<file path="src/rtl/msi_snoop_cache_ctrl.sv">
// MSI snooping cache controller: direct-mapped tag/state array, CPU-side
// request FSM with bus handshake, and a snoop side evaluated every cycle.
module msi_snoop_cache_ctrl #(
  parameter int ADDR_W    = 8,
  parameter int NUM_LINES = 4
) (
  input  logic              clock,
  input  logic              reset,
  input  logic              cpu_req_valid,
  input  logic              cpu_req_write,
  input  logic [ADDR_W-1:0] cpu_req_addr,
  output logic              cpu_req_ready,
  output logic              cpu_resp_valid,
  output logic              cpu_resp_hit,
  output logic              bus_req_valid,
  output logic [1:0]        bus_req_op,
  output logic [ADDR_W-1:0] bus_req_addr,
  input  logic              bus_grant,
  input  logic              snoop_valid,
  input  logic [1:0]        snoop_op,
  input  logic [ADDR_W-1:0] snoop_addr,
  output logic              snoop_flush
);

  localparam int IDX_W = $clog2(NUM_LINES);
  localparam int TAG_W = ADDR_W - IDX_W;

  typedef enum logic [1:0] {
    LINE_I = 2'b00,
    LINE_M = 2'b01,
    LINE_S = 2'b10
  } line_e;

  typedef enum logic [1:0] {
    OP_RD  = 2'b00,
    OP_WR  = 2'b01,
    OP_INV = 2'b10,
    OP_WB  = 2'b11
  } bus_op_e;

  typedef enum logic [2:0] {
    ST_IDLE,
    ST_EVAL,
    ST_WB,
    ST_BUS,
    ST_RESP
  } fsm_e;

  fsm_e              fsm_q;
  logic              req_write_q;
  logic [ADDR_W-1:0] req_addr_q;
  line_e             line_state_q [NUM_LINES];
  logic [TAG_W-1:0]  line_tag_q   [NUM_LINES];

  // Line states after this cycle's snoop; the FSM decides on this view.
  line_e             line_state_d [NUM_LINES];
  logic              snoop_flush_d;

  logic [IDX_W-1:0]  snp_idx;
  logic [TAG_W-1:0]  snp_tag;
  logic [IDX_W-1:0]  req_idx;
  logic [TAG_W-1:0]  req_tag;
  line_e             cur_state;
  logic [TAG_W-1:0]  cur_tag;
  logic              cur_match;
  bus_op_e           miss_op;

  assign snp_idx   = snoop_addr[IDX_W-1:0];
  assign snp_tag   = snoop_addr[ADDR_W-1:IDX_W];
  assign req_idx   = req_addr_q[IDX_W-1:0];
  assign req_tag   = req_addr_q[ADDR_W-1:IDX_W];
  assign cur_state = line_state_d[req_idx];
  assign cur_tag   = line_tag_q[req_idx];
  assign cur_match = (cur_state != LINE_I) && (cur_tag == req_tag);
  assign miss_op   = req_write_q ? OP_WR : OP_RD;

  // Snoop side: apply other caches' bus transactions to the line states.
  always_comb begin
    for (int unsigned i = 0; i < NUM_LINES; i++) begin
      line_state_d[i] = line_state_q[i];
    end
    snoop_flush_d = 1'b0;
    if (snoop_valid && (line_state_q[snp_idx] != LINE_I) &&
        (line_tag_q[snp_idx] == snp_tag)) begin
      case (snoop_op)
        OP_RD: begin
          if (line_state_q[snp_idx] == LINE_M) begin
            line_state_d[snp_idx] = LINE_S;
            snoop_flush_d         = 1'b1;
          end
        end
        OP_WR: begin
          snoop_flush_d         = (line_state_q[snp_idx] == LINE_M);
          line_state_d[snp_idx] = LINE_I;
        end
        OP_INV: begin
          if (line_state_q[snp_idx] == LINE_S) begin
            line_state_d[snp_idx] = LINE_I;
          end
        end
        default: ;
      endcase
    end
  end

  // Controller FSM, line array update and registered outputs.
  always_ff @(posedge clock) begin
    if (reset) begin
      fsm_q          <= ST_IDLE;
      req_write_q    <= 1'b0;
      req_addr_q     <= '0;
      cpu_req_ready  <= 1'b1;
      cpu_resp_valid <= 1'b0;
      cpu_resp_hit   <= 1'b0;
      bus_req_valid  <= 1'b0;
      bus_req_op     <= '0;
      bus_req_addr   <= '0;
      snoop_flush    <= 1'b0;
      for (int unsigned i = 0; i < NUM_LINES; i++) begin
        line_state_q[i] <= LINE_I;
        line_tag_q[i]   <= '0;
      end
    end else begin
      // Snoop result first; FSM writes below take precedence (grant and
      // snoop never coincide, so they cannot collide on a line).
      for (int unsigned i = 0; i < NUM_LINES; i++) begin
        line_state_q[i] <= line_state_d[i];
      end
      snoop_flush    <= snoop_flush_d;
      cpu_resp_valid <= 1'b0;
      case (fsm_q)
        ST_IDLE: begin
          if (cpu_req_valid) begin
            req_write_q   <= cpu_req_write;
            req_addr_q    <= cpu_req_addr;
            cpu_req_ready <= 1'b0;
            fsm_q         <= ST_EVAL;
          end
        end
        ST_EVAL: begin
          if (cur_match && (!req_write_q || cur_state == LINE_M)) begin
            cpu_resp_valid <= 1'b1;
            cpu_resp_hit   <= 1'b1;
            fsm_q          <= ST_RESP;
          end else if (cur_match) begin
            bus_req_valid <= 1'b1;
            bus_req_op    <= OP_INV;
            bus_req_addr  <= req_addr_q;
            fsm_q         <= ST_BUS;
          end else if (cur_state == LINE_M) begin
            bus_req_valid <= 1'b1;
            bus_req_op    <= OP_WB;
            bus_req_addr  <= {cur_tag, req_idx};
            fsm_q         <= ST_WB;
          end else begin
            bus_req_valid <= 1'b1;
            bus_req_op    <= miss_op;
            bus_req_addr  <= req_addr_q;
            fsm_q         <= ST_BUS;
          end
        end
        ST_WB: begin
          // A snoop that took the victim out of M makes the write-back moot.
          if (bus_grant || cur_state != LINE_M) begin
            if (bus_grant) begin
              line_state_q[req_idx] <= LINE_I;
            end
            bus_req_op   <= miss_op;
            bus_req_addr <= req_addr_q;
            fsm_q        <= ST_BUS;
          end
        end
        ST_BUS: begin
          if (bus_grant) begin
            line_tag_q[req_idx]   <= req_tag;
            line_state_q[req_idx] <= req_write_q ? LINE_M : LINE_S;
            bus_req_valid         <= 1'b0;
            cpu_resp_valid        <= 1'b1;
            cpu_resp_hit          <= 1'b0;
            fsm_q                 <= ST_RESP;
          end else if (bus_req_op == OP_INV && !cur_match) begin
            // Lost the shared copy while waiting: upgrade becomes a full miss.
            bus_req_op <= OP_WR;
          end
        end
        ST_RESP: begin
          cpu_req_ready <= 1'b1;
          fsm_q         <= ST_IDLE;
        end
        default: fsm_q <= ST_IDLE;
      endcase
    end
  end

endmodule

</file>
<file path="config.mk">
export PLATFORM = ihp-sg13g2
export DESIGN_NAME = msi_snoop_cache_ctrl
export DESIGN_NICKNAME = d
export VERILOG_FILES = /design/src/rtl/msi_snoop_cache_ctrl.sv
export SDC_FILE = /design/constraint.sdc
export NUM_CORES = 1
export LEC_CHECK = 0
export ABC_CLOCK_PERIOD_IN_PS = 2440
export BUFFER_PORTS_ARGS = -buffer_cell sg13g2_buf_2
export CAP_MARGIN = 40
export CORE_MARGIN = 22
export CORE_UTILIZATION = 60
export CTS_CLUSTER_DIAMETER = 40
export DETAILED_ROUTE_END_ITERATION = 8
export PLACE_DENSITY = 0.82
export RECOVER_POWER = 50
export SLEW_MARGIN = 30
export SYNTH_ARGS = -nofsm -noshare
export SYNTH_HDL_FRONTEND = slang
export SYNTH_SLANG_ARGS = --single-unit
</file>
<file path="constraint.sdc">
create_clock -name clock -period 2.44 [get_ports clock]
set_clock_uncertainty 0.1 [all_clocks]
set_input_delay 0 -clock clock [delete_from_list [all_inputs] [get_ports clock]]
set_output_delay 0 -clock clock [all_outputs]
set_load 0.01 [all_outputs]
</file>
==> summary.json, run 1 <==
{
  "cpMaxStageDelayCell": "a221oi_1",
  "top_signal_layer_used": "Metal4",
  "max_freq_mhz": 438.0,
  "post_route_clock_period_utilization": 0.9357,
  "postSynth.topFlopCell": "dfrbpq_1",
  "place.port_buffers": 38,
  "syn_area_per_cell_um2": 15.47,
  "synth.lib_cells_used.distinct": 34,
  "r2r_cells": 13,
  "regToRegSetupSlack_ns": 0.16,
  "min-delay-start": "snoop_valid",
  "setup_tns_ns": 0,
  "initialDrtViolationCount": 298,
  "timing.critical_path.cells": "mux4_1 -> or2_1 -> nand4_1 -> a221oi_1 -> buf_2 -> buf_1 -> a21oi_1 -> or2_1 -> buf_1 -> and2_1 -> a221oi_1 -> mux2_1 -> nor2_1",
  "synth.ff_latch_count": 61,
  "p_leak_nw": 235.8,
  "r2r-end": "bus_req_op[1]",
  "failed_checks": "fanout limit",
  "tap_cells": 0,
  "antenna-diode-count": 0,
  "worst_setup_path_start_kind": "register",
  "antenna_found_initial": 0,
  "layout_min_cycle_time_ns": 2.283,
  "area_taken_by_flip_flops_and_latches_um2": 2988,
  "worst_ir_drop_vdd_v": 0.003715,
  "crit_type": "reg2reg",
  "grt_max_degree": 17,
  "required_ns": 2.55,
  "detailed_place_hpwl_um": 11200,
  "cts_tree": "done",
  "run_status": "complete, but fails checks",
  "metal4WireLength_um": 863,
  "synth.cell_area_um2": 7132,
  "cp_data_arrival_time_ns": 2.40,
  "timing.final.ws_setup_ns": 0.1569,
  "number_of_max_fanout_violations_in_the_final_report": 1,
  "antenna_violating_nets_post_route": 0,
  "critical_path.max_stage_delay_ns": 0.24,
  "main_area_contributors_after_synthesis": "dfrbpq_1, nand2_1, mux4_1",
  "clock_path_buffers": 2,
  "drt_pass1_iterations": 4,
  "tritoncts.num_buffers": 17,
  "worst-slew-pin-transition_ns": 0.4460,
  "core-area_um2": 11480,
  "design.final.nets": 617,
  "cts-htree-levels": 4,
  "grt-ovfl-total": 0,
  "drc_errors": 0,
  "place_worst_setup_slack_ns": 0.03993,
  "metal2Wirelength_um": 8533,
  "multi_input_comb_area_um2": 3681,
  "clock_tree.root_cell": "buf_4",
  "timing.critical_path.fanout_max": 8,
  "global_route.usage.total": 0.08876,
  "max_slew_margin": 0.8221,
  "fill_cell_instance_count_of_the_final_layout": 518,
  "die_width_um": 153.0,
  "die_height_um": 153.0,
  "min-delay-path-class": "in2reg",
  "wire_length_of_the_first_global_routing_pass_um": 23310,
  "power.density_cell_area_nw_per_um2": 297.3,
  "ys_seq_area_frac": 0.4190,
  "r2r_start": "line_state_q[3][0]",
  "max_cap_viol_count": 0,
  "synth.top_cell.area_share": 0.4190,
  "drive_gt1_frac": 0.08754,
  "clock_sink_count": 61,
  "routed_wire_length_per_instance_um": 25.17,
  "initial_standard_cell_utilization_of_the_core": 0.6212,
  "io-pin-count": 39,
  "grt_pass1_vias": 3551,
  "routed_via_density": 6.217,
  "wirelength_um": 14950,
  "most_instantiated_cells_after_synthesis": "nand2_1, dfrbpq_1, nor2_1",
  "hold_viol": 0,
  "min_path_cells": 6,
  "floorplan.die_area_um2": 23420,
  "slew_violations": 0,
  "critical_path.endpoint_type": "register",
  "insertion_delay_ns": 0.34,
  "worst_hold_path.endpoint": "line_state_q[3][1]",
  "biggest_area_consumer_among_synthesized_cells": "dfrbpq_1",
  "setup_viol": 0,
  "synthMostInstantiatedCell": "nand2_1",
  "area_growth_pct": 19.00,
  "num_vias": 3693,
  "synth.yosys.warnings": 1,
  "clock_edge_transition_at_the_registers_on_the_reported_setup_and_hold_paths_ns": 0.03,
  "worst_hold_margin_ns": 0.01531,
  "netlist_instances": 461,
  "wl_metal3_um": 5552,
  "floorplan.rows": 28,
  "globalplace.congestion": 0.5020
}
==> sequential cells by signal, summed over array words and instances (netlist names), named ones only <==
| register | cells |
|---|---|
| req_write_q | 1 |
| bus_req_op | 2 |
| line_state_q | 8 |
| snoop_flush | 1 |
| bus_req_addr | 8 |
| cpu_resp_hit | 1 |
| req_addr_q | 8 |
| line_tag_q | 24 |
| fsm_q | 3 |
| cpu_resp_valid | 1 |
| cpu_req_ready | 1 |
| bus_req_valid | 1 |
==> routing by layer <==
layer | GRT usage | vias to the layer above
Metal5 | 0 | -
Metal4 | 0.006065 | 0
Metal3 | 0.1138 | 168
Metal2 | 0.2536 | 1694
Metal1 | - | 1831
==> worst max path at each step <==
stage | from | end | cells after the start
after floorplan | line_state_q[1][0] | bus_req_addr[0] | 12
after global placement | snoop_addr[0] | bus_req_addr[0] | 13
after detailed placement | snoop_addr[0] | bus_req_addr[0] | 13
after CTS | line_state_q[3][0] | bus_req_addr[0] | 11
after global routing | line_state_q[3][0] | bus_req_op[0] | 14
final | line_state_q[3][0] | bus_req_op[1] | 13
==> timing repair <==
item	in CTS	in global routing
gates resized for setup	0	2
hold buffers	17	0
endpoints found under the setup margin	0	10
endpoints found under the hold margin	35	0
setup buffers	0	2
==> cell type report <==
| cell class | count | share of cell area |
|---|---|---|
| inverters | 14 | 0.008978 |
| multi-input cells | 346 | 0.4337 |
| clock inverters | 3 | 0.001924 |
| clock buffers | 17 | 0.04617 |
| flip-flops and latches | 61 | 0.3521 |
| tie cells | 61 | 0.05216 |
| repair buffers | 92 | 0.1050 |
==> logic make-up after synthesis <==
family                 after synthesis  synth area share
AO/OA/AOI/OAI                       84            0.1173
XOR/XNOR                            16           0.03256
buffers and inverters               53           0.06411
flip-flops                          61            0.4190
multiplexers                        32            0.1122
other                                1          0.001018
AND/OR/NAND/NOR                    214            0.2539
==> report_power, final <==
group          total, mW  internal [mW]  switching, mW
Clock              0.793          0.497          0.295
Sequential          1.44           1.41         0.0312
Combinational      0.294          0.135          0.159
Total               2.52           2.04          0.485
==> per-stage QoR <==
stage	cell area, um2	util	power [mW]	cells
6_report	8488	0.7393	2.523	594
5_1_grt	8488	0.7393	2.606	594
4_1_cts	8481	0.7386	2.524	592
3_5_place_dp	7795	0.6789	1.719	555
3_3_place_gp	7795	0.6789	1.713	555
2_1_floorplan	7568	-	1.646	521
==> critical path, delay by kind of cell, from the launching register on <==
kind,cells,cell delay [ns]
simple gates,5,0.52
compound gates,3,0.47
mux,2,0.44
buf+inv,3,0.41
flops,1,0.22
==> cell usage in the layout (no fill, tap or decap), drive strengths merged <==
cell          n
and4          2
nand3b        7
a22oi         1
a221oi       10
and2          9
or4           1
dfrbpq       61
tiehi        61
a21o          2
xor2          2
nor2b         9
xnor2        14
dlygate4sd3  17
buf          92
nor3         22
or2           8
nand2        75
mux4         11
nand2b       20
nand4         4
nor2         45
nand3         9
nor4          3
a21oi        45
mux2         21
o21ai        26
inv          17
Note: power is estimated with default switching activity, not from simulation.
==> run 2: changes to the inputs <==
--- a/config.mk
+++ b/config.mk
@@ -5,14 +5,15 @@
 export SDC_FILE = /design/constraint.sdc
 export NUM_CORES = 1
 export LEC_CHECK = 0
+export ABC_AREA = 1
 export ABC_CLOCK_PERIOD_IN_PS = 2440
 export BUFFER_PORTS_ARGS = -buffer_cell sg13g2_buf_2
 export CAP_MARGIN = 40
 export CORE_MARGIN = 22
-export CORE_UTILIZATION = 60
+export CORE_UTILIZATION = 61
 export CTS_CLUSTER_DIAMETER = 40
 export DETAILED_ROUTE_END_ITERATION = 8
-export PLACE_DENSITY = 0.82
+export PLACE_DENSITY = 0.83
 export RECOVER_POWER = 50
 export SLEW_MARGIN = 30
 export SYNTH_ARGS = -nofsm -noshare
==> run 2 against run 1 <==
Global-route usage increased by 0.34 points. Worst hold slack improved by 0.021 ns. First-iteration DRC count is 24% higher. Critical path depth increased by 8. The run still ends with fanout limit unresolved. Cell count up 23%. Critical endpoint is now bus_req_addr[7]. Non-clock buffer count is 21 lower. Critical path type unchanged. Sequential share of layout area down 1.3 points.
==> summary.json, run 2 <==
{
  "num_vias": {"value": 4192, "change": "was 3693"},
  "cpMaxStageDelayCell": {"value": "dfrbpq_1", "change": "was a221oi_1"},
  "wl_metal3": {"value": 6510, "unit": "um", "change": "was 5552 um"},
  "cp_data_arrival_time": {"value": 2.31, "unit": "ns", "change": "was 2.40 ns"},
  "largest_register_ff_count": {"value": 24, "change": "unchanged"},
  "min-delay-path-class": {"value": "in2reg", "change": "unchanged"},
  "ys_seq_area_frac": {"value": 0.3982, "change": "was 0.4190"},
  "layout_commonest_cell": {"value": "nand2_1", "change": "unchanged"},
  "metal2Wirelength": {"value": 7870, "unit": "um", "change": "was 8533 um"},
  "synth.yosys.warnings": {"value": 1, "change": "unchanged"},
  "routed_wire_length_per_instance": {"value": 21.51, "unit": "um", "change": "was 25.17 um"},
  "max_slew_margin": {"value": 0.8756, "change": "was 0.8221"},
  "io-pin-count": {"value": 39, "change": "unchanged"},
  "area_growth": {"value": 17.48, "unit": "%", "change": "was 19.00%"},
  "crit_type": {"value": "reg2reg", "change": "unchanged"},
  "p_leak": {"value": 243.6, "unit": "nW", "change": "was 235.8 nW"},
  "clock_path_buffers": {"value": 2, "change": "unchanged"},
  "grt-ovfl-total": {"value": 0, "change": "unchanged"},
  "metal4WireLength": {"value": 1313, "unit": "um", "change": "was 863 um"},
  "antenna-diode-count": {"value": 0, "change": "unchanged"},
  "insertion_delay": {"value": 0.33, "unit": "ns", "change": "was 0.34 ns"},
  "cts_tree": {"value": "done", "change": "unchanged"},
  "wirelength": {"value": 15720, "unit": "um", "change": "was 14950 um"},
  "grt_max_degree": {"value": 17, "change": "unchanged"},
  "place.port_buffers": {"value": 38, "change": "unchanged"},
  "timing.critical_path.cells": {"value": "nor2b_1 -> nor2_1 -> nand2_1 -> nand2_1 -> nand2_1 -> nand2_2 -> nor2b_2 -> nand3_1 -> nand2_1 -> nand2_2 -> nand2_2 -> nand2_2 -> nor2_2 -> nand2_2 -> nor2_2 -> buf_2 -> nor2_2 -> a21oi_2 -> nand3_1 -> nand2_1 -> nor2_1", "change": "was mux4_1 -> or2_1 -> nand4_1 -> a221oi_1 -> buf_2 -> buf_1 -> a21oi_1 -> or2_1 -> buf_1 -> and2_1 -> a221oi_1 -> mux2_1 -> nor2_1"},
  "combinational_family_with_the_most_area_after_synthesis": {"value": "simple AND/OR/NAND/NOR gates", "change": "unchanged"},
  "yosys-mux-area-fraction": {"value": 0, "change": "was 0.1122"},
  "cts-htree-levels": {"value": 4, "change": "unchanged"},
  "max_freq": {"value": 456.3, "unit": "MHz", "change": "was 438.0 MHz"},
  "top_register": {"value": "line_tag_q", "change": "unchanged"},
  "tap_cells": {"value": 0, "change": "unchanged"},
  "antenna_violating_nets_post_route": {"value": 0, "change": "unchanged"},
  "most-common-layout-cells": {"value": "nand2_1, inv_1, nor2_1", "change": "was nand2_1, dfrbpq_1, tiehi"},
  "synth.lib_cells_used.distinct": {"value": 30, "change": "was 34"},
  "design.final.nets": {"value": 754, "change": "was 617"},
  "worst_setup_path_start_kind": {"value": "register", "change": "unchanged"},
  "global_route.usage.total": {"value": 0.09212, "change": "was 0.08876"},
  "drt_pass1_iterations": {"value": 4, "change": "unchanged"},
  "synth-simple-area-share": {"value": 0.3578, "change": "was 0.2539"},
  "netlist_instances": {"value": 595, "change": "was 461"},
  "initial_standard_cell_utilization_of_the_core": {"value": 0.6201, "change": "was 0.6212"},
  "main_area_contributors_after_synthesis": {"value": "dfrbpq_1, nand2_1, o21ai_1", "change": "was dfrbpq_1, nand2_1, mux4_1"},
  "slew_violations": {"value": 0, "change": "unchanged"},
  "layout.cells.non_filler": {"value": 731, "change": "was 594"},
  "hold_viol": {"value": 0, "change": "unchanged"},
  "number_of_max_fanout_violations_in_the_final_report": {"value": 1, "change": "unchanged"},
  "floorplan.rows": {"value": 29, "change": "was 28"},
  "tritoncts.num_buffers": {"value": 17, "change": "unchanged"},
  "failed_checks": {"value": "fanout limit", "change": "unchanged"},
  "worst-slew-pin-transition": {"value": 0.3120, "unit": "ns", "change": "was 0.4460 ns"},
  "worst_ir_drop_vdd": {"value": 0.005153, "unit": "V", "change": "was 0.003715 V"},
  "antenna_found_initial": {"value": 0, "change": "unchanged"},
  "rsz0062_at_grt": "false",
  "setup_viol": {"value": 0, "change": "unchanged"},
  "synth.top_cell.area_share": {"value": 0.3982, "change": "was 0.4190"},
  "multi_input_comb_area": {"value": 3803, "unit": "um2", "change": "was 3681 um2"},
  "synth.ff_latch_count": {"value": 61, "change": "unchanged"},
  "synthMostInstantiatedCell": {"value": "nand2_1", "change": "unchanged"},
  "clock_tree.root_cell": {"value": "buf_4", "change": "unchanged"},
  "most_instantiated_cells_after_synthesis": {"value": "nand2_1, inv_1, nor2_1", "change": "was nand2_1, dfrbpq_1, nor2_1"},
  "layout_min_cycle_time": {"value": 2.191, "unit": "ns", "change": "was 2.283 ns"},
  "clock_edge_transition_at_the_registers_on_the_reported_setup_and_hold_paths": {"value": 0.03, "unit": "ns", "change": "about the same"},
  "routed_via_density": {"value": 5.735, "change": "was 6.217"},
  "postSynth.topFlopCell": {"value": "dfrbpq_1", "change": "unchanged"},
  "clock_sink_count": {"value": 61, "change": "unchanged"},
  "drc_errors": {"value": 0, "change": "unchanged"},
  "setup_tns": {"value": 0, "unit": "ns", "change": "unchanged"},
  "biggest_area_consumer_among_synthesized_cells": {"value": "dfrbpq_1", "change": "unchanged"},
  "globalplace.congestion": {"value": 0.5283, "change": "was 0.5020"},
  "grt_pass1_vias": {"value": 4000, "change": "was 3551"},
  "core-area": {"value": 12100, "unit": "um2", "change": "was 11480 um2"},
  "critical_path.max_stage_delay": {"value": 0.23, "unit": "ns", "change": "was 0.24 ns"},
  "die_width": {"value": 154.9, "unit": "um", "change": "was 153.0 um"},
  "floorplan.die_area": {"value": 24000, "unit": "um2", "change": "was 23420 um2"},
  "max_cap_viol_count": {"value": 0, "change": "unchanged"},
  "yosys.area_share.xor_xnor": {"value": 0.01741, "change": "was 0.03256"},
  "drive_gt1_frac": {"value": 0.1491, "change": "was 0.08754"},
  "detailed_place_hpwl": {"value": 12650, "unit": "um", "change": "was 11200 um"},
  "power.density_cell_area": {"value": 302.8, "unit": "nW/um2", "change": "was 297.3 nW/um2"},
  "required": {"value": 2.55, "unit": "ns", "change": "about the same"},
  "timing.critical_path.fanout_max": {"value": 7, "change": "was 8"},
  "run_status": {"value": "complete, but fails checks", "change": "unchanged"},
  "syn_area_per_cell": {"value": 12.61, "unit": "um2", "change": "was 15.47 um2"},
  "post_route_clock_period_utilization": {"value": 0.8981, "change": "was 0.9357"},
  "fill_cell_instance_count_of_the_final_layout": {"value": 625, "change": "was 518"},
  "synth-compound-area-share": {"value": 0.1315, "change": "was 0.1173"},
  "critical_path.endpoint_type": {"value": "register", "change": "unchanged"},
  "initialDrtViolationCount": {"value": 369, "change": "was 298"},
  "wire_length_of_the_first_global_routing_pass": {"value": 25120, "unit": "um", "change": "was 23310 um"},
  "synth.cell_area": {"value": 7504, "unit": "um2", "change": "was 7132 um2"},
  "dp_cells": {"value": 696, "change": "was 555"},
  "die_height": {"value": 154.9, "unit": "um", "change": "was 153.0 um"},
  "area_taken_by_flip_flops_and_latches": {"value": 2988, "unit": "um2", "change": "unchanged"}
}
## run 2: power breakdown
| group | total, mW | internal [mW] | switching, mW |
|---|---|---|---|
| sequential | 1.49 | 1.45 | 0.0340 |
| clock | 0.769 | 0.496 | 0.273 |
| combinational | 0.411 | 0.143 | 0.269 |
| total | 2.67 | 2.09 | 0.575 |
## run 2: critical path: cells and delay by family (launching register included)
kind,cells,cell delay [ns]
DFF,1,0.23
buffers and inverters,1,0.18
AOI/OAI and AO/OA,1,0.06
and+or+nand+nor,19,1.49
## run 2: worst paths after layout
| kind | from | endpoint | slack (ns) | depth (start not counted) |
|---|---|---|---|---|
| setup reg to reg | line_tag_q[1][0] | bus_req_addr[7] | 0.25 | 21 |
| hold / removal | snoop_op[0] | line_state_q[1][0] | 0.04 | 5 |
| hold reg to reg | line_tag_q[0][0] | line_tag_q[0][0] | 0.19 | 2 |
| setup / recovery | line_tag_q[1][0] | bus_req_addr[7] | 0.25 | 21 |
## run 2: cell type report
cell class	instances	share of cell area
Inverter	80	0.05433
Timing Repair Buffer	71	0.07882
Multi-Input combinational cell	438	0.4314
Clock inverter	3	0.001852
Sequential cell	61	0.3390
Clock buffer	17	0.04445
Tie cell	61	0.05022
## run 2: metrics by stage
stage                     utilization  worst slack (ns)  instance area [um2]  hold slack [ns]  power (mW)
after global placement         0.6769            0.2776                 8192           0.1061       1.885
after floorplan                     -            0.6912                 7940          0.03629       1.773
final                          0.7285            0.2487                 8816          0.03600       2.669
after global routing           0.7285          0.002043                 8816          0.04736       2.774
after detailed placement       0.6769            0.1675                 8192           0.1103       1.900
after CTS                      0.7309            0.2719                 8845          0.01455       2.683
## run 2: repair_timing
action	in CTS	in global routing
resized for setup	0	0
endpoints found under the hold margin	21	0
hold buffers	15	0
setup buffers	0	0
## run 2: cell families (layout without fill, tap and decap cells)
kind of cell              count (synthesis)  count (layout)
other                                     1              61
AOI/OAI and AO/OA                       103             103
and+or+nand+nor                         326             326
xor gates and xnor gates                  9               9
buffers and inverters                    95             171
DFF                                      61              61
## run 2: per-layer routing
layer,global-route usage,share of wire,up-vias
Metal5,0,0.0017,-
Metal4,0.006744,0.084,2
Metal3,0.1338,0.41,209
Metal2,0.2422,0.50,1845
Metal1,-,-,2136
==> run 3: changes to the inputs <==
--- a/config.mk
+++ b/config.mk
@@ -5,15 +5,14 @@
 export SDC_FILE = /design/constraint.sdc
 export NUM_CORES = 1
 export LEC_CHECK = 0
-export ABC_AREA = 1
 export ABC_CLOCK_PERIOD_IN_PS = 2440
 export BUFFER_PORTS_ARGS = -buffer_cell sg13g2_buf_2
 export CAP_MARGIN = 40
 export CORE_MARGIN = 22
-export CORE_UTILIZATION = 61
+export CORE_UTILIZATION = 50
 export CTS_CLUSTER_DIAMETER = 40
 export DETAILED_ROUTE_END_ITERATION = 8
-export PLACE_DENSITY = 0.83
+export PLACE_DENSITY = 0.7
 export RECOVER_POWER = 50
 export SLEW_MARGIN = 30
 export SYNTH_ARGS = -nofsm -noshare
==> run 3 against run 2 <==
The run still ends with fanout limit unresolved. Via count shrank 16%. First-iteration DRC count decreased by 41%. Sequential power fell by 4%. Maximum frequency down 4.8%. Final area decreased by 4.9%. Utilization down 13 points.
==> summary.json, run 3 (synthesis gave the netlist of run 1 again) <==
{
  "run_status": {"value": "complete, but fails checks", "change": "unchanged"},
  "failed_checks": {"value": "fanout limit", "change": "unchanged"},
  "global_route.usage.total": {"value": 0.07526, "change": "was 0.09212"},
  "initialDrtViolationCount": {"value": 216, "change": "was 369"},
  "die_width": {"value": 163.4, "unit": "um", "change": "was 154.9 um"},
  "cts_tree": {"value": "done", "change": "unchanged"},
  "detailed_place_hpwl": {"value": 11260, "unit": "um", "change": "was 12650 um"},
  "wire_length_of_the_first_global_routing_pass": {"value": 22690, "unit": "um", "change": "was 25120 um"},
  "io-pin-count": {"value": 39, "change": "unchanged"},
  "timing.critical_path.fanout_max": {"value": 8, "change": "was 7"},
  "tap_cells": {"value": 0, "change": "unchanged"},
  "number_of_max_fanout_violations_in_the_final_report": {"value": 1, "change": "unchanged"},
  "cts-htree-levels": {"value": 4, "change": "unchanged"},
  "floorplan.rows": {"value": 31, "change": "was 29"},
  "placement.cell_area": {"value": 7789, "unit": "um2", "change": "was 8192 um2"},
  "area_growth": {"value": 17.53, "unit": "%", "change": "was 17.48%"},
  "worst_ir_drop_vdd": {"value": 0.005460, "unit": "V", "change": "was 0.005153 V"},
  "grt_pass1_vias": {"value": 3473, "change": "was 4000"},
  "cts_setup_buffers": {"value": 0, "change": "unchanged"},
  "largest_register_ff_count": {"value": 24, "change": "unchanged"},
  "cp_data_arrival_time": {"value": 2.42, "unit": "ns", "change": "was 2.31 ns"},
  "post_route_clock_period_utilization": {"value": 0.9433, "change": "was 0.8981"},
  "grt_max_degree": {"value": 17, "change": "unchanged"},
  "setup_viol": {"value": 0, "change": "unchanged"},
  "grt-ovfl-total": {"value": 0, "change": "unchanged"},
  "clock_tree.root_cell": {"value": "buf_4", "change": "unchanged"},
  "tritoncts.num_buffers": {"value": 17, "change": "unchanged"},
  "antenna_violating_nets_post_route": {"value": 0, "change": "unchanged"},
  "layout_commonest_cell": {"value": "nand2_1", "change": "unchanged"},
  "layout_min_cycle_time": {"value": 2.302, "unit": "ns", "change": "was 2.191 ns"},
  "floorplan.die_area": {"value": 26710, "unit": "um2", "change": "was 24000 um2"},
  "insertion_delay": {"value": 0.33, "unit": "ns", "change": "about the same"},
  "critical_path.max_stage_delay": {"value": 0.26, "unit": "ns", "change": "was 0.23 ns"},
  "most-common-layout-cells": {"value": "nand2_1, dfrbpq_1, tiehi", "change": "was nand2_1, inv_1, nor2_1"},
  "routed_wire_length_per_instance": {"value": 24.52, "unit": "um", "change": "was 21.51 um"},
  "slew_violations": {"value": 0, "change": "unchanged"},
  "antenna-diode-count": {"value": 0, "change": "unchanged"},
  "crit_type": {"value": "reg2reg", "change": "unchanged"},
  "clock_sink_count": {"value": 61, "change": "unchanged"},
  "hold_viol": {"value": 0, "change": "unchanged"},
  "max_cap_viol_count": {"value": 0, "change": "unchanged"},
  "core-area": {"value": 13950, "unit": "um2", "change": "was 12100 um2"},
  "max_slew_margin": {"value": 0.8260, "change": "was 0.8756"},
  "clock_path_buffers": {"value": 2, "change": "unchanged"},
  "drt_pass1_iterations": {"value": 4, "change": "unchanged"},
  "min-delay-path-class": {"value": "in2reg", "change": "unchanged"},
  "num_vias": {"value": 3504, "change": "was 4192"},
  "cpMaxStageDelayCell": {"value": "or4_1", "change": "was dfrbpq_1"},
  "rsz0062_at_grt": {"value": "false", "change": "unchanged"},
  "routed_via_density": {"value": 5.959, "change": "was 5.735"},
  "initial_standard_cell_utilization_of_the_core": {"value": 0.5113, "change": "was 0.6201"},
  "postLayoutCellArea": {"value": 8383, "unit": "um2", "change": "was 8816 um2"},
  "worst_setup_path_start_kind": {"value": "register", "change": "unchanged"},
  "dp_cells": {"value": 555, "change": "was 696"},
  "setup_tns": {"value": 0, "unit": "ns", "change": "unchanged"},
  "post_cts_resized": {"value": 0, "change": "unchanged"},
  "antenna_found_initial": {"value": 0, "change": "unchanged"},
  "p_leak": {"value": 384.1, "unit": "nW", "change": "was 243.6 nW"},
  "clock_edge_transition_at_the_registers_on_the_reported_setup_and_hold_paths": {"value": 0.03, "unit": "ns", "change": "about the same"},
  "timing.critical_path.cells": {"value": "mux4_1 -> or2_1 -> nand4_1 -> a221oi_1 -> buf_1 -> a21oi_1 -> or4_1 -> a221oi_1 -> or2_1 -> mux2_1 -> nor2b_2", "change": "was nor2b_1 -> nor2_1 -> nand2_1 -> nand2_1 -> nand2_1 -> nand2_2 -> nor2b_2 -> nand3_1 -> nand2_1 -> nand2_2 -> nand2_2 -> nand2_2 -> nor2_2 -> nand2_2 -> nor2_2 -> buf_2 -> nor2_2 -> a21oi_2 -> nand3_1 -> nand2_1 -> nor2_1"},
  "critical_path.endpoint_type": {"value": "register", "change": "unchanged"},
  "design.final.nets": {"value": 611, "change": "was 754"},
  "top_register": {"value": "line_tag_q", "change": "unchanged"},
  "drc_errors": {"value": 0, "change": "unchanged"},
  "worst-slew-pin-transition": {"value": 0.4363, "unit": "ns", "change": "was 0.3120 ns"},
  "required": {"value": 2.55, "unit": "ns", "change": "about the same"},
  "die_height": {"value": 163.4, "unit": "um", "change": "was 154.9 um"},
  "place.port_buffers": {"value": 38, "change": "unchanged"},
  "wirelength": {"value": 14420, "unit": "um", "change": "was 15720 um"},
  "globalplace.congestion": {"value": 0.5040, "change": "was 0.5283"},
  "layout.cells.non_filler": {"value": 588, "change": "was 731"},
  "drive_gt1_frac": {"value": 0.08333, "change": "was 0.1491"},
  "power.density_cell_area": {"value": 298.8, "unit": "nW/um2", "change": "was 302.8 nW/um2"},
  "max_freq": {"value": 434.5, "unit": "MHz", "change": "was 456.3 MHz"}
}
==> run 3: cell count changes in the layout (fill, tap and decap cells not counted), moves of 11 or more <==
cell	before	now
mux2_1	0	21
nand2_1	142	75
nor2_1	68	45
nor3_1	5	20
nand2b_1	1	20
buf_1	32	48
nand3_1	49	9
nand2_2	27	0
nor2_2	22	0
inv_1	73	17
mux4_1	0	11
o21ai_1	59	26
==> run 3: layout make-up <==
class,count,area (um2)
clock buffer,17,391.9
clock inverter,3,16.33
fill,756,5567
inverter,14,76.20
multi-input combinational,346,3680
sequential,61,2988
tie,61,442.7
timing repair buffer,86,787.5
==> run 3: report_power, final <==
part	internal [mW]	switching, mW
Combinational	0.130	0.152
Clock	0.497	0.291
Sequential	1.41	0.0292
Total	2.03	0.472
==> run 3: worst paths after layout <==
kind                                            to                from  slack (ns)  depth (start not counted)
worst max-delay path               bus_req_addr[1]  line_state_q[3][1]        0.14                         11
worst min-delay path            line_state_q[2][1]         snoop_op[0]        0.04                          6
worst max register to register     bus_req_addr[1]  line_state_q[3][1]        0.14                         11
worst min register to register        cpu_resp_hit        cpu_resp_hit        0.21                          2
==> run 3: critical path, delay by kind of cell, from the launching register on <==
| kind | cells | cell delay [ns] |
|---|---|---|
| AOI/OAI and AO/OA | 3 | 0.47 |
| buffers and inverters | 1 | 0.20 |
| DFF | 1 | 0.25 |
| muxes | 2 | 0.41 |
| and+or+nand+nor | 5 | 0.77 |
==> run 3: per-stage QoR <==
stage | utilization | setup slack, ns | total power [mW] | hold WS, ns
2_1_floorplan | - | 0.3864 | 1.646 | 0.005757
3_3_place_gp | 0.5584 | 0.1455 | 1.716 | 0.07126
3_5_place_dp | 0.5584 | 0.06079 | 1.721 | 0.07722
4_1_cts | 0.6029 | 0.1558 | 2.524 | 0.01215
5_1_grt | 0.6009 | 0.02349 | 2.592 | 0.04033
6_report | 0.6009 | 0.1384 | 2.505 | 0.03775
==> run 3: timing repair <==
action	CTS	global route
setup endpoints to repair	0	0
hold buffers	13	0
hold endpoints to repair	38	0
==> run 3: layer usage <==
layer	track usage	wire length, um	up-vias
Metal2	0.2037	8006	1578
Metal4	0.003107	593	2
Metal3	0.1065	5805	101
Metal1	-	-	1823
Metal5	0	12	-
